**config.mk**
```make
export PLATFORM = ihp-sg13g2
export DESIGN_NAME = strange_panel
export DESIGN_NICKNAME = d
export VERILOG_FILES = /design/src/rtl/strange_pkg.sv /design/src/rtl/button_conditioner.sv /design/src/rtl/strange_panel.sv
export SDC_FILE = /design/constraint.sdc
export NUM_CORES = 1
export LEC_CHECK = 0
export ABC_AREA = 0
export BUFFER_PORTS_ARGS = -buffer_cell sg13g2_buf_1
export CAP_MARGIN = 40
export CELL_PAD_IN_SITES_DETAIL_PLACEMENT = 1
export CELL_PAD_IN_SITES_GLOBAL_PLACEMENT = 2
export CORE_ASPECT_RATIO = 1.4
export CORE_MARGIN = 20
export CORE_UTILIZATION = 30
export CTS_BUF_LIST = sg13g2_buf_2
export CTS_CLUSTER_DIAMETER = 50
export DETAILED_ROUTE_END_ITERATION = 10
export GPL_ROUTABILITY_DRIVEN = 0
export PLACE_DENSITY_LB_ADDON = 0.1
export SLEW_MARGIN = 20
export SYNTH_ARGS = -nofsm -noshare
export SYNTH_HDL_FRONTEND = slang
export SYNTH_SLANG_ARGS = --single-unit
```
**constraint.sdc**
```tcl
create_clock -name clk -period 3.3 [get_ports clk]
set_input_delay 0.66 -clock clk [delete_from_list [all_inputs] [get_ports clk]]
set_output_delay 0.66 -clock clk [all_outputs]
set_load 0.05 [all_outputs]
```
**src/rtl/strange_pkg.sv**
```systemverilog
// rtl/strange_pkg.sv - shared types and helpers for the strange_panel display front end
package strange_pkg;

  typedef enum logic [1:0] {
    LIVE = 2'd0,
    HIST = 2'd1,
    SUM  = 2'd2
  } mode_t;

  localparam logic [6:0] SEG_BLANK = 7'b0000000;

  // Segment order {g,f,e,d,c,b,a}, active-high.
  function automatic logic [6:0] hex_to_seg(input logic [3:0] h);
    logic [6:0] s;
    case (h)
      4'h0: s = 7'h3F;
      4'h1: s = 7'h06;
      4'h2: s = 7'h5B;
      4'h3: s = 7'h4F;
      4'h4: s = 7'h66;
      4'h5: s = 7'h6D;
      4'h6: s = 7'h7D;
      4'h7: s = 7'h07;
      4'h8: s = 7'h7F;
      4'h9: s = 7'h6F;
      4'hA: s = 7'h77;
      4'hB: s = 7'h7C;
      4'hC: s = 7'h39;
      4'hD: s = 7'h5E;
      4'hE: s = 7'h79;
      default: s = 7'h71;
    endcase
    return s;
  endfunction

  // Value is one plus the index of the highest set switch, zero when none are set.
  function automatic logic [3:0] encode_choice(input logic [14:0] bits);
    logic [3:0] v;
    v = 4'd0;
    for (int i = 0; i < 15; i++) begin
      if (bits[i]) v = 4'(i + 1);
    end
    return v;
  endfunction

endpackage

```
**src/rtl/button_conditioner.sv**
```systemverilog
// rtl/button_conditioner.sv - synchroniser, debounce and rising-edge pulse for one raw button
module button_conditioner #(
  parameter int DEBOUNCE_CYCLES = 4
) (
  input  logic clk,
  input  logic rst,
  input  logic raw,
  output logic pulse
);

  localparam int CW = (DEBOUNCE_CYCLES > 1) ? $clog2(DEBOUNCE_CYCLES) : 1;
  localparam logic [CW-1:0] CNT_LAST = CW'(DEBOUNCE_CYCLES - 1);

  logic          sync1;
  logic          sync2;
  logic          level;
  logic          level_d;
  logic [CW-1:0] cnt;

  // Counter tracks consecutive samples disagreeing with the accepted level.
  always_ff @(posedge clk or negedge rst) begin
    if (!rst) begin
      sync1   <= 1'b0;
      sync2   <= 1'b0;
      level   <= 1'b0;
      level_d <= 1'b0;
      cnt     <= '0;
      pulse   <= 1'b0;
    end else begin
      sync1   <= raw;
      sync2   <= sync1;
      level_d <= level;
      pulse   <= level & ~level_d;
      if (sync2 == level) begin
        cnt <= '0;
      end else if (cnt == CNT_LAST) begin
        level <= sync2;
        cnt   <= '0;
      end else begin
        cnt <= cnt + 1'b1;
      end
    end
  end

endmodule

```
**src/rtl/strange_panel.sv**
```systemverilog
// rtl/strange_panel.sv - debounced digit entry with history, rotate/clear/sum modes and multiplexed display
module strange_panel
  import strange_pkg::*;
#(
  parameter int DIGIT_NUM       = 7,
  parameter int HISTORY_DEPTH   = 4,
  parameter int DEBOUNCE_CYCLES = 4,
  parameter int SCAN_CYCLES     = 1000
) (
  input  logic                     clk,
  input  logic                     rst,
  input  logic [DIGIT_NUM-1:0]     digit_choice,
  input  logic                     digit_load,
  input  logic                     digit_change,
  input  logic                     mode_change,
  output logic [6:0]               display,
  output logic [HISTORY_DEPTH-1:0] an,
  output logic                     digit_load_indicator
);

  localparam int CNT_W  = $clog2(HISTORY_DEPTH + 1);
  localparam int IDX_W  = $clog2(HISTORY_DEPTH);
  localparam int SUM_W  = $clog2(HISTORY_DEPTH * 15 + 1);
  localparam int SCAN_W = (SCAN_CYCLES > 1) ? $clog2(SCAN_CYCLES) : 1;

  localparam logic [CNT_W-1:0]  CNT_FULL  = CNT_W'(HISTORY_DEPTH);
  localparam logic [IDX_W-1:0]  IDX_LAST  = IDX_W'(HISTORY_DEPTH - 1);
  localparam logic [SCAN_W-1:0] SCAN_LAST = SCAN_W'(SCAN_CYCLES - 1);

  logic load_pulse;
  logic change_pulse;
  logic mode_pulse;

  button_conditioner #(.DEBOUNCE_CYCLES(DEBOUNCE_CYCLES)) u_load (
    .clk  (clk),
    .rst  (rst),
    .raw  (digit_load),
    .pulse(load_pulse)
  );

  button_conditioner #(.DEBOUNCE_CYCLES(DEBOUNCE_CYCLES)) u_change (
    .clk  (clk),
    .rst  (rst),
    .raw  (digit_change),
    .pulse(change_pulse)
  );

  button_conditioner #(.DEBOUNCE_CYCLES(DEBOUNCE_CYCLES)) u_mode (
    .clk  (clk),
    .rst  (rst),
    .raw  (mode_change),
    .pulse(mode_pulse)
  );

  logic [DIGIT_NUM-1:0] choice_s1;
  logic [DIGIT_NUM-1:0] choice_s2;
  logic [3:0]           value;

  always_ff @(posedge clk or negedge rst) begin
    if (!rst) begin
      choice_s1 <= '0;
      choice_s2 <= '0;
    end else begin
      choice_s1 <= digit_choice;
      choice_s2 <= choice_s1;
    end
  end

  assign value = encode_choice(15'(choice_s2));

  mode_t            mode;
  logic [3:0]       hist [HISTORY_DEPTH];
  logic [CNT_W-1:0] cnt;
  logic [3:0]       oldest;

  always_comb begin
    oldest = 4'd0;
    for (int i = 0; i < HISTORY_DEPTH; i++) begin
      if (CNT_W'(i + 1) == cnt) oldest = hist[i];
    end
  end

  // Mode beats change beats load; losers in the same cycle are dropped.
  always_ff @(posedge clk or negedge rst) begin
    if (!rst) begin
      mode                 <= LIVE;
      cnt                  <= '0;
      digit_load_indicator <= 1'b0;
      for (int i = 0; i < HISTORY_DEPTH; i++) hist[i] <= 4'd0;
    end else begin
      digit_load_indicator <= 1'b0;
      if (mode_pulse) begin
        case (mode)
          LIVE:    mode <= HIST;
          HIST:    mode <= SUM;
          default: mode <= LIVE;
        endcase
      end else if (change_pulse) begin
        if (mode == LIVE) begin
          cnt <= '0;
          for (int i = 0; i < HISTORY_DEPTH; i++) hist[i] <= 4'd0;
        end else if (mode == HIST && cnt > CNT_W'(1)) begin
          hist[0] <= oldest;
          for (int i = 1; i < HISTORY_DEPTH; i++) begin
            if (CNT_W'(i) < cnt) hist[i] <= hist[i-1];
          end
        end
      end else if (load_pulse) begin
        hist[0] <= value;
        for (int i = 1; i < HISTORY_DEPTH; i++) hist[i] <= hist[i-1];
        if (cnt != CNT_FULL) cnt <= cnt + 1'b1;
        digit_load_indicator <= 1'b1;
      end
    end
  end

  logic [SUM_W-1:0] sum;
  logic [7:0]       sum_ext;

  always_comb begin
    sum = '0;
    for (int i = 0; i < HISTORY_DEPTH; i++) begin
      if (CNT_W'(i) < cnt) sum = sum + SUM_W'(hist[i]);
    end
  end

  assign sum_ext = 8'(sum);

  logic [SCAN_W-1:0] scan_cnt;
  logic [IDX_W-1:0]  scan_idx;
  logic              cur_valid;
  logic [3:0]        cur_val;

  always_comb begin
    cur_valid = 1'b0;
    cur_val   = 4'd0;
    case (mode)
      LIVE: begin
        if (scan_idx == '0) begin
          cur_valid = 1'b1;
          cur_val   = value;
        end
      end
      HIST: begin
        for (int i = 0; i < HISTORY_DEPTH; i++) begin
          if (IDX_W'(i) == scan_idx && CNT_W'(i) < cnt) begin
            cur_valid = 1'b1;
            cur_val   = hist[i];
          end
        end
      end
      default: begin
        if (scan_idx == IDX_W'(0)) begin
          cur_valid = 1'b1;
          cur_val   = sum_ext[3:0];
        end else if (scan_idx == IDX_W'(1)) begin
          cur_valid = 1'b1;
          cur_val   = sum_ext[7:4];
        end
      end
    endcase
  end

  always_ff @(posedge clk or negedge rst) begin
    if (!rst) begin
      scan_cnt <= '0;
      scan_idx <= '0;
      an       <= HISTORY_DEPTH'(1);
      display  <= SEG_BLANK;
    end else begin
      if (scan_cnt == SCAN_LAST) begin
        scan_cnt <= '0;
        scan_idx <= (scan_idx == IDX_LAST) ? '0 : scan_idx + 1'b1;
      end else begin
        scan_cnt <= scan_cnt + 1'b1;
      end
      an      <= HISTORY_DEPTH'(1) << scan_idx;
      display <= cur_valid ? hex_to_seg(cur_val) : SEG_BLANK;
    end
  end

endmodule

```
=== After elaboration in Yosys (flattened, before gate mapping) ===
Memory sizes are Yosys's and may differ from the RTL's.
Index checks and enable logic that the tools add are counted.

* Bitwise logic cells: 10
* Multipliers: 0
* Reductions and logical operators: 17
* Equal/unequal tests: 24
* $add $sub $neg: 9
* Shift-type cells: 1
* Multiplexer cells: 55
* Divide/modulo/power cells: 0
* Magnitude comparators: 5

{| class="wikitable"
|+ Operators with widths
! cell !! number
|-
| 4-bit two-way mux || 19
|-
| 16-bit two-way mux || 4
|-
| 4-bit AND reduction || 5
|-
| 6-bit by 4-bit adder with 6-bit output || 3
|-
| 2-bit two-way mux || 9
|-
| 6-bit two-way mux || 3
|-
| 3-bit inequality test (second input constant) || 5
|-
| 3-bit two-way mux || 4
|-
| 1-bit two-way mux || 11
|-
| 10-bit by 1-bit adder with 10-bit output (second input constant) || 1
|-
| 10-bit == test (second input constant) || 1
|-
| 10-bit two-way mux || 1
|-
| 2-bit by 1-bit adder with 2-bit output (second input constant) || 4
|-
| 2-bit == test (second input constant) || 4
|-
| 4-bit one-hot mux with 2 select lines || 1
|-
| 7-bit two-way mux || 1
|-
| 1-bit inverter || 7
|-
| 2-bit by 3-bit == test with 1-bit output (first input constant) || 2
|-
| 1-bit by 3-bit < comparator with 1-bit output (first input constant) || 2
|-
| 2-bit by 3-bit < comparator with 1-bit output (first input constant) || 2
|-
| 6-bit inequality test (second input constant) || 1
|-
| 2-bit AND reduction || 3
|-
| 1-bit logical AND || 5
|-
| 2-bit by 1-bit == test with 1-bit output (second input constant) || 2
|-
| other kinds (14) || 21
|}

* Bits in writable memories: 0
* Memories: 1
* Word-level logic and storage cells: 153
* ROM bits: 112
* Latch bits: 0
* Bits in registers: 80
* Output and inout bits: 12
* Input port bits: 12

{| class="wikitable"
|+ Memory list
! memory !! depth !! width !! rd ports !! clocked after memory_dff !! write ports !! line !! RTL
|-
| (no name shown) || 16 || 7 || 1 || 0 || 0 || strange_pkg.sv:15 || <nowiki>case (h)</nowiki>
|}

=== Depth between registers and ports, before layout ===
Gate-level depths: netlist of the first run.
An unclocked memory read counts as a cell.

* Word-level depth: 13
* Gate-level depth with buffers: 18
* Depth with buffers taken out: 13

=== By module ===
From an unflattened synthesis of the first run, not the netlist that was laid out.

* Cells, all modules: 562
* Area, all modules: 8,572.3 sq um

{| class="wikitable"
|+ By module, submodules not included
! module !! times used !! area an instance (sq um) !! cells an instance
|-
| strange_panel || 1 || 7,298.6 || 520
|-
| button_conditioner || 3 || 424.6 || 14
|}

=== Worst setup path before layout of the first run ===
Ideal clock, no wire load.

* Path kind: register to register
* From: register cnt[2]
* To: register display[5]
* Clock period less this slack: 2.318 ns
* Data arrival time: 2.180 ns
* Path slack: 0.982 ns
* Stages on the path, launching flop included: 19
* Data required time: 3.162 ns
* Buffers on the path: 5
* Cell sequence: dfrbpq_1 -> buf_16 -> or2_1 -> buf_4 -> and2_1 -> a221oi_1 -> buf_2 -> a21o_2 -> a221oi_1 -> a221oi_1 -> a21o_1 -> buf_2 -> a221oi_1 -> nand3b_1 -> a221oi_1 -> buf_4 -> nor2b_2 -> o21ai_1 -> a221oi_1

* Word-level cells in the longest chain between the ends: 13
* Elaborated cells between the ends (all ways): 29

{| class="wikitable"
|+ RTL lines
! element !! line !! RTL
|-
| from (decl) || strange_panel.sv:73 || <nowiki>logic [CNT_W-1:0] cnt;</nowiki>
|-
| from (signal assigned) || strange_panel.sv:111 || <nowiki>if (cnt != CNT_FULL) cnt <= cnt + 1'b1;</nowiki>
|-
| 1-bit by 3-bit < comparator with 1-bit output || strange_panel.sv:123, strange_panel.sv:146 ||
|-
| 4-bit two-way mux || strange_panel.sv:123 || <nowiki>if (CNT_W'(i) < cnt) sum = sum + SUM_W'(hist[i]);</nowiki>
|-
| 6-bit by 4-bit adder with 6-bit output || strange_panel.sv:123 ||
|-
| 6-bit two-way mux || strange_panel.sv:123 ||
|-
| 6-bit by 4-bit adder with 6-bit output || strange_panel.sv:123 ||
|-
| 6-bit two-way mux || strange_panel.sv:123 ||
|-
| 6-bit by 4-bit adder with 6-bit output || strange_panel.sv:123 ||
|-
| 6-bit two-way mux || strange_panel.sv:123 ||
|-
| 2-bit two-way mux || strange_panel.sv:156 || <nowiki>end else if (scan_idx == IDX_W'(1)) begin</nowiki>
|-
| 4-bit two-way mux || strange_panel.sv:153 || <nowiki>if (scan_idx == IDX_W'(0)) begin</nowiki>
|-
| 4-bit one-hot mux with 2 select lines || strange_panel.sv:137 || <nowiki>case (mode)</nowiki>
|-
| memory 16 x 7 bit || n/a ||
|-
| 7-bit two-way mux (*) || strange_panel.sv:178 || <nowiki>display <= cur_valid ? hex_to_seg(cur_val) : SEG_BLANK;</nowiki>
|-
| to (signal assigned) || strange_panel.sv:178 ||
|-
| to (decl) || strange_panel.sv:16 || <nowiki>output logic [6:0] display,</nowiki>
|}

Mark *: on every way between the ends. The rest lies on a longest branch, timed or not.
A chain may end at the register's enable or synchronous reset.

=== Worst setup path in the final report of the first run ===
* From: register hist[8] (netlist bit)
* To: register display[1]

* Word-level cells in the longest chain between the ends: 11
* Elaborated cells between the ends (all ways): 14

{| class="wikitable"
|+ RTL lines
! element !! line !! RTL
|-
| from (decl) || strange_panel.sv:72 || <nowiki>logic [3:0] hist [HISTORY_DEPTH];</nowiki>
|-
| from (signal, indexed assignment) || strange_panel.sv:105 || <nowiki>if (CNT_W'(i) < cnt) hist[i] <= hist[i-1];</nowiki>
|-
| 6-bit by 4-bit adder with 6-bit output || strange_panel.sv:123 ||
|-
| 6-bit two-way mux || strange_panel.sv:123 ||
|-
| 6-bit by 4-bit adder with 6-bit output || strange_panel.sv:123 ||
|-
| 6-bit two-way mux || strange_panel.sv:123 ||
|-
| 6-bit by 4-bit adder with 6-bit output || strange_panel.sv:123 ||
|-
| 6-bit two-way mux || strange_panel.sv:123 ||
|-
| 2-bit two-way mux || strange_panel.sv:156 ||
|-
| 4-bit two-way mux || strange_panel.sv:153 ||
|-
| 4-bit one-hot mux with 2 select lines (*) || strange_panel.sv:137 ||
|-
| memory 16 x 7 bit (*) || n/a ||
|-
| 7-bit two-way mux (*) || strange_panel.sv:178 ||
|}

Marks and branches as above.

==> results of run 1 <==
synthesized netlist by cell type:
library cell | instances | area share
a221oi_1 | 15 | 0.026
buf_16 | 1 | 0.0054
o21ai_1 | 59 | 0.063
mux2_2 | 1 | 0.0024
buf_1 | 31 | 0.027
buf_4 | 2 | 0.0034
mux2_1 | 10 | 0.022
a21oi_1 | 19 | 0.020
nor3_1 | 11 | 0.012
inv_1 | 32 | 0.021
dfrbpq_1 | 80 | 0.46
a21o_2 | 1 | 0.0017
nand2b_1 | 10 | 0.011
nor2_2 | 3 | 0.0039
a22oi_1 | 17 | 0.022
nor2b_1 | 12 | 0.013
nor4_1 | 8 | 0.010
a21oi_2 | 3 | 0.0052
or4_1 | 1 | 0.0017
and2_1 | 9 | 0.0097
mux4_1 | 1 | 0.0045
nand3_1 | 25 | 0.027
nor2_1 | 54 | 0.046
nor2b_2 | 1 | 0.0015
a21o_1 | 13 | 0.020
nand4_1 | 8 | 0.010
nand3b_1 | 5 | 0.0075
xor2_1 | 8 | 0.014
and3_1 | 1 | 0.0015
or2_1 | 7 | 0.0075
buf_2 | 8 | 0.0086
and3_2 | 2 | 0.0030
xnor2_1 | 21 | 0.036
buf_8 | 4 | 0.011
or3_1 | 5 | 0.0075
nand2_1 | 58 | 0.050
per-layer routing:
| metal | wire (um) | up-vias | global-route usage |
|---|---|---|---|
| Metal4 | 462 | 0 | 0 |
| Metal2 | 10700 | 1787 | 0.165 |
| Metal3 | 6900 | 67 | 0.0785 |
| Metal1 | - | 1992 | - |
| Metal5 | 0 | - | 0 |
through the flow:
stage	total power [mW]	worst slack (ns)	cell area [sq um]	cells	hold WS [ns]
after floorplan	3.21	0.982	8440	546	0.184
after global placement	3.56	0.423	8410	561	0.185
after detailed placement	3.56	0.283	8410	561	0.185
after CTS	3.89	0.241	8570	578	0.186
after global routing	4.15	0.0815	8570	579	0.186
final	3.85	0.397	8570	579	0.181
power by group:
part | total [mW] | switching, mW | internal (mW)
clock network | 0.319 | 0.218 | 0.101
registers | 1.77 | 0.146 | 1.62
logic | 1.76 | 1.09 | 0.674
total | 3.85 | 1.45 | 2.39
final timing paths:
| kind | cells past startpoint | startpoint | slack, ns | endpoint |
|---|---|---|---|---|
| min | 0 | choice_s1[5] | 0.18 | choice_s2[5] |
| max in group asynchronous | 4 | rst | 1.87 | hist[11] |
| min in group asynchronous | 1 | rst | 0.62 | u_mode.cnt[0] |
| max reg2reg | 14 | hist[8] | 0.40 | display[1] |
| max | 14 | hist[8] | 0.40 | display[1] |
| min reg2reg | 0 | choice_s1[5] | 0.18 | choice_s2[5] |
registers in the layout (all words and copies together), names as in the netlist, 2 cells and up:
signal,count
display,7
u_load.cnt,2
u_change.cnt,2
scan_idx,2
choice_s2,7
choice_s1,7
cnt,3
scan_cnt,10
mode,2
hist,16
u_mode.cnt,2
an,4
cells by family after synthesis:
logic type,after synthesis
simple gates,220
compound gates,127
flops,80
buf+inv,78
xor+xnor,29
mux,12
cell type report:
class                   count  area [sq um]  area share
flip-flops and latches     80          3920       0.457
inverters                  32           174      0.0203
multi-input cells         388          3880       0.452
clock buffers              17           154      0.0180
repair buffers             62           450      0.0525
timing repair:
action / CTS / global route
gates resized for setup: 0 / 0
setup buffers: 0 / 1
endpoints found under the setup margin: 0 / 1
==> flow_summary.yaml, run 1 <==
detailed_routing:
  drtIter0Drc: 196
  vias_per_cell: 6.64
  drt_wl_total_mm: 18.1
  post_drt_wl_per_cell_um: 31.2
  drc_errors: 0
  ant_nets: 0
  firstDrtPassIters: 4
  vias: 3846
critical_path:
  required_ns: 3.49
  cpMaxStageDelayCell: "a221oi_1"
  path_cells: "a22oi_1 -> o21ai_1 -> a21o_1 -> nand3_1 -> inv_1 -> o21ai_1 -> nand3_1 -> a221oi_1 -> nand3b_1 -> a221oi_1 -> buf_1 -> nand2_1 -> xnor2_1 -> a221oi_1"
  cpMostUsedCell: "a221oi_1"
  path_class: "flop to flop"
  crit_path_max_fanout: 8
  cp.arrival_ns: 3.09
  critPathBufInv: 2
  endpoint_kind: "flop"
  cp-start-kind: "flop"
  max_stage_delay_ns: 0.38
  critical-path-top-delay-family: "compound AO/OA/AOI/OAI gates"
cts:
  cts_tree: "done"
  hold_buffers: 0
  clock_sinks: 80
  cts_buffers: 17
  h-tree-depth: 4
  path_clk_slew_ns: 0.08
  cts-root-buf: "buf_2"
  clockBufferDepth: 2
  clock_latency_ns: 0.34
run_status:
  status: "finished with violations"
  violations: "max-fanout violations"
die:
  pin_count: 24
  rows: 51
  die_y_um: 238
  die_w_um: 182
  dieArea_sq_um: 43300
  tapCellCount: 0
  initial_core_util: 0.310
  coreArea_sq_um: 27200
cells_and_area:
  drive_above_1_share: 0.0484
  fillers: 1998
  final_cell_mix: "80 x dfrbpq_1, 62 x buf_1, 59 x o21ai_1, 58 x nand2_1, 54 x nor2_1"
  area_growth_pct: 1.63
  diodes: 0
  final_util: 0.315
  final_net_count: 593
  layout_commonest_cell: "dfrbpq_1"
timing:
  hold_viol: 0
  max-slew-margin-rel: 0.810
  drv_fanout: 1
  final.setup.tns_ns: 0
  fmax_mhz: 344
  fin_skew_ns: 0.0171
  finalSetupViolations: 0
  grt_setup_unrepaired: "false"
  finalMaxSlewViolations: 0
  period_share: 0.880
  max_slew.worst_pin.slew_ns: 0.476
  fin_crit_ns: 2.90
grt:
  grt_first_pass_wirelength_mm: 28.5
  grt_max_degree: 17
  grt_usage: 0.0583
  antenna_found_initial: 0
  grt_pass1_vias: 4010
  grt-ovfl-total: 0
logic_synthesis:
  ys.warnings.count: 1
  synth_comb_area_leader: "simple AND/OR/NAND/NOR gates"
  ys_seq_elements: 80
  syn_area_per_cell_sq_um: 15.5
  syn_inst: 546
  synth-compound-area-share: 0.158
  synth_nets: 558
  synth_xor_area_frac: 0.0499
  synthMuxAreaShare: 0.0284
  synth_area_sq_um: 8440
  yosysSeqAreaShare: 0.465
  synth.distinct_cells: 36
  synth_simple_gate_area_share: 0.223
power_and_ir_drop:
  p_leak_nw: 1140
  power_density_nw_per_um2: 449
  vdd_ir_drop_max_uv: 4870
placed_design:
  dp_hpwl_mm: 14.1
  portBuffers: 23
job:
  maxCapViolations: 0
hold_path:
  hold_path_class: "flop to flop"
No activity file was read; power rests on OpenSTA's default activity.
==> run 2: changes to the inputs <==
--- a/config.mk
+++ b/config.mk
@@ -13,8 +13,8 @@
 export CORE_ASPECT_RATIO = 1.4
 export CORE_MARGIN = 20
 export CORE_UTILIZATION = 30
-export CTS_BUF_LIST = sg13g2_buf_2
 export CTS_CLUSTER_DIAMETER = 50
+export CTS_CLUSTER_SIZE = 4
 export DETAILED_ROUTE_END_ITERATION = 10
 export GPL_ROUTABILITY_DRIVEN = 0
 export PLACE_DENSITY_LB_ADDON = 0.1
==> constraint.sdc (replaced) <==
create_clock -name clk -period 3.3 [get_ports clk]
set_input_delay 0.165 -clock clk [delete_from_list [all_inputs] [get_ports clk]]
set_output_delay 0.165 -clock clk [all_outputs]
set_load 0.05 [all_outputs]
==> run 2 against run 1 <==
The run still ends with max-fanout violations unresolved; first-iteration DRC count up 22%; power is 20% higher; critical path depth is 1 lower; sequential cell count did not move; via count is 1.5% higher.
==> flow_summary.yaml, run 2 (synthesis results as in run 1) <==
timing:
  final.setup.tns_ns: 0
  fin_crit_ns: 2.95
  fin_skew_ns: 0.0107
  drv_fanout: 1
  finalMaxSlewViolations: 0
  grt_setup_unrepaired: "false"
  period_share: 0.893
  hold_slack_ns: 0.189
  max-slew-margin-rel: 0.837
  fmax_mhz: 339
  hold_viol: 0
  max_slew.worst_pin.slew_ns: 0.408
  finalSetupViolations: 0
  fin_ws_ns: 0.353
cts:
  cts_buffers: 17
  clock_latency_ns: 0.30
  cts-root-buf: "buf_8"
  clockBufferDepth: 2
  clock_sinks: 80
  path_clk_slew_ns: 0.03
  h-tree-depth: 4
  cts_tree: "done"
  ctsResizeCount: 0
cells_and_area:
  drive_above_1_share: 0.0524
  final_net_count: 606
  seq_area_sq_um: 3920
  fillers: 1918
  reg_top3: "hist (16), scan_cnt (10)"
  regMostFlops: "hist"
  layout_commonest_cell: "dfrbpq_1"
  largest_reg_flops: 16
  final_util: 0.345
  diodes: 0
  final_cell_mix: "80 x dfrbpq_1, 62 x buf_1, 59 x o21ai_1, 58 x nand2_1, 54 x nor2_1"
  multiInputGateArea_sq_um: 3880
  area_growth_pct: 11.1
job:
  maxCapViolations: 0
run_status:
  violations: "max-fanout violations"
  status: "finished with violations"
detailed_routing:
  vias_per_cell: 6.59
  post_drt_wl_per_cell_um: 30.9
  drtIter0Drc: 239
  firstDrtPassIters: 4
  drc_errors: 0
  drt_wl_total_mm: 18.3
  vias: 3902
  ant_nets: 0
die:
  die_y_um: 238
  pin_count: 24
  dieArea_sq_um: 43300
  initial_core_util: 0.310
  tapCellCount: 0
  rows: 51
  die_w_um: 182
  coreArea_sq_um: 27200
critical_path:
  endpoint_kind: "flop"
  required_ns: 3.44
  crit_path_max_fanout: 8
  r2r-start: "cnt[1]"
  cp-start-kind: "flop"
  reg2regPathDepth: 13
  cp.arrival_ns: 3.09
  path_class: "flop to flop"
  r2r_setup_slack_ns: 0.35
  regToRegEndpoint: "display[5]"
hold_path:
  hold_path_class: "flop to flop"
  whs_endpoint: "choice_s2[2]"
  hold_start: "choice_s1[2]"
  holdPathStages: 0
placed_design:
  portBuffers: 23
  place_ws_ns: 0.237
  dp_hpwl_mm: 14.2
power_and_ir_drop:
  vdd_ir_drop_max_uv: 4110
  power_density_nw_per_um2: 495
  p_leak_nw: 1120
grt:
  grt_first_pass_wirelength_mm: 28.4
  antenna_found_initial: 0
  grt-ovfl-total: 0
  grt_usage: 0.0584
  grt_pass1_vias: 4032
  grt_max_degree: 17
==> run 2: cell count changes in the layout (fill, tap and decap cells not counted) <==
cell	change
buf_8	+2
buf_2	-15
dlygate4sd3_1	+10
buf_16	+16
==> run 2: where the power goes <==
part	switching (mW)	internal, mW
Sequential	0.143	1.63
Combinational	1.11	0.706
Clock	0.315	0.724
==> run 2: layout make-up <==
cell class / instances / area share
clock buffer: 17 / 0.0799
inverter: 32 / 0.0186
multi-input combinational: 388 / 0.414
sequential: 80 / 0.418
timing repair buffer: 75 / 0.0699
==> run 2: worst max-delay path by stage <==
stage | start | endpoint
6_report | cnt[1] | display[5]
5_1_grt | hist[8] | display[5]
4_1_cts | cnt[1] | display[5]
3_5_place_dp | cnt[1] | display[5]
3_3_place_gp | cnt[1] | display[5]
2_1_floorplan | cnt[2] | display[5]
==> run 2: critical path, cell delays in order, from the launching register on <==
cell	delay, ns
dfrbpq_1	0.24
or2_1	0.21
and2_1	0.10
a221oi_1	0.36
a21oi_2	0.19
o21ai_1	0.26
mux2_1	0.22
a21o_1	0.17
a221oi_1	0.25
or3_1	0.15
and3_2	0.15
buf_1	0.19
nor2_1	0.13
a221oi_1	0.17
==> run 2: through the flow <==
stage,power [mW],area [sq um],cells
after global placement,3.55,8420,562
after global routing,4.94,9380,592
after detailed placement,3.58,8420,562
after CTS,4.65,9340,589
final,4.64,9380,592
after floorplan,3.21,8440,546
==> run 2: timing repair <==
item | in CTS | in global routing
hold buffers | 10 | 0
endpoints found under the setup margin | 0 | 4
setup buffers | 0 | 3
hold endpoints to repair | 10 | 0
==> run 2: routing by layer <==
metal	share of wire	routed length, um	global-route usage	vias up
Metal5	0	0	0	-
Metal4	0.026	471	0	0
Metal3	0.37	6820	0.0759	51
Metal2	0.60	11000	0.169	1831
Metal1	-	-	-	2020
==> run 3: changes to the inputs <==
==> constraint.sdc (replaced) <==
create_clock -name clk -period 2.56 [get_ports clk]
set_input_delay 0.512 -clock clk [delete_from_list [all_inputs] [get_ports clk]]
set_output_delay 0.512 -clock clk [all_outputs]
set_load 0.05 [all_outputs]
==> run 3 against run 2 <==
The flow still finishes with violations (max-fanout violations); global-route usage increased by 0.13 points; via count increased by 7.6%; utilization increased by 2.4 points; power increased by 43%; final area increased by 7.0%; critical path depth increased by 5; worst hold slack improved by 0.0041 ns.
==> flow_summary.yaml, run 3 (synthesis results as in run 1) <==
cts:
  cts-root-buf: "buf_8"
  clock_latency_ns: 0.29
  path_clk_slew_ns: 0.03
  clockBufferDepth: 2
  h-tree-depth: 4
  cts_tree: "done"
  clock_sinks: 80
  cts_buffers: 17
die:
  die_w_um: 182
  coreArea_sq_um: 27200
  initial_core_util: 0.310
  rows: 51
  tapCellCount: 0
  pin_count: 24
  die_y_um: 238
  dieArea_sq_um: 43300
timing:
  period_share: 0.972
  finalMaxSlewViolations: 0
  fin_crit_ns: 2.49
  grt_setup_unrepaired: "true"
  finalSetupViolations: 0
  fmax_mhz: 402
  fin_skew_ns: 0.00609
  max_slew.worst_pin.slew_ns: 0.399
  max-slew-margin-rel: 0.841
  hold_slack_ns: 0.193
  hold_viol: 0
  drv_fanout: 1
power_and_ir_drop:
  vdd_ir_drop_max_uv: 7870
  seq_power_share: 0.341
  p_comb_frac: 0.457
  power.net_switching_mw: 2.23
  p_int_mw: 4.42
  switching_share: 0.335
  p_leak_nw: 1070
  power.share.clock: 0.202
  power_density_nw_per_um2: 663
cells_and_area:
  area_growth_pct: 18.9
  final_util: 0.369
  fillers: 1939
  seq_area_sq_um: 3930
  final_cell_mix: "112 x buf_1, 75 x dfrbpq_1, 59 x o21ai_1, 57 x nand2_1, 51 x nor2_1"
  diodes: 0
  final_net_count: 670
  reg_top3: "hist (16), scan_cnt (10)"
  drive_above_1_share: 0.111
  multiInputGateArea_sq_um: 3940
  largest_reg_flops: 16
  layout_commonest_cell: "buf_1"
  regMostFlops: "hist"
grt:
  grt_pass1_vias: 4239
  grt-ovfl-total: 0
  grt_first_pass_wirelength_mm: 29.4
  grt_max_degree: 17
  grt_usage: 0.0597
  antenna_found_initial: 0
critical_path:
  crit_path_max_fanout: 7
  critPathBufInv: 6
  startpoint: "hist[8]"
  r2r-start: "hist[8]"
  required_ns: 2.71
  cp.arrival_ns: 2.64
  path_class: "flop to flop"
  regToRegEndpoint: "display[5]"
  max_stage_delay_ns: 0.23
  r2r_setup_slack_ns: 0.07
  cpMaxStageDelayCell: "a221oi_1"
  path_cells: "a22oi_1 -> buf_2 -> buf_1 -> or3_1 -> nand4_1 -> nand3_1 -> buf_1 -> buf_1 -> nand3_1 -> nand3_1 -> a221oi_1 -> buf_2 -> nand3b_1 -> a221oi_1 -> buf_8 -> nor2b_2 -> o21ai_1 -> a221oi_1"
  reg2regPathDepth: 18
  critical-path-top-delay-family: "simple AND/OR/NAND/NOR gates"
  endpoint_kind: "flop"
  cp-start-kind: "flop"
hold_path:
  hold_path_class: "flop to flop"
  holdPathStages: 0
  hold_start: "u_change.sync1"
  whs_endpoint: "u_change.sync2"
detailed_routing:
  ant_nets: 0
  drtIter0Drc: 250
  firstDrtPassIters: 4
  drc_errors: 0
  vias: 4200
  vias_per_cell: 6.40
  post_drt_wl_per_cell_um: 29.5
  drt_wl_total_mm: 19.4
run_status:
  violations: "max-fanout violations"
  status: "finished with violations"
placed_design:
  portBuffers: 23
  dp_hpwl_mm: 14.8
job:
  maxCapViolations: 0
## run 3: timing repair
item / CTS / global route
pin swaps: 11 / 37
setup buffers: 8 / 35
hold buffers: 0 / 0
resized for setup: 12 / 30
endpoints found under the setup margin: 7 / 7
## run 3: layout make-up
class	instances	area share
multi-input combinational	388	0.393
sequential	80	0.391
timing repair buffer	139	0.124
clock buffer	17	0.0747
inverter	32	0.0175
## run 3: through the flow
| stage | power, mW | std cells | cell area, sq um | setup slack [ns] | TNS, ns |
|---|---|---|---|---|---|
| global placement | 4.76 | 598 | 8740 | -0.0759 | -0.261 |
| CTS | 6.26 | 623 | 9590 | 0.00306 | 0 |
| floorplan | 4.13 | 546 | 8440 | 0.242 | 0 |
| global route | 7.08 | 656 | 10000 | -0.196 | -1.02 |
| detailed placement | 4.79 | 598 | 8740 | -0.0983 | -0.451 |
| finish | 6.65 | 656 | 10000 | 0.0728 | 0 |
## run 3: power by group through the flow
stage	Clock [mW]	Sequential, mW	Combinational (mW)
2_1_floorplan	0	2.29	1.85
3_3_place_gp	0	2.27	2.49
3_5_place_dp	0	2.28	2.51
4_1_cts	1.37	2.27	2.63
5_1_grt	1.42	2.30	3.37
6_report	1.34	2.27	3.04
## run 3: how the worst max path moves through the flow
stage | end | slack (ns) | cells after the start
global route | display[5] | -0.20 | 19
CTS | display[3] | 0.003 | 17
floorplan | display[5] | 0.24 | 18
detailed placement | display[3] | -0.1 | 16
global placement | display[3] | -0.08 | 16
finish | display[5] | 0.07 | 18
## run 3: routing by layer
metal / vias to the layer above / track usage / part of all wire / routed length [um]
Metal1: 2156 / - / - / -
Metal2: 1960 / 0.166 / 0.59 / 11400
Metal3: 84 / 0.0810 / 0.38 / 7320
Metal4: 0 / 0.00143 / 0.036 / 691
Metal5: - / 0 / 0 / 0
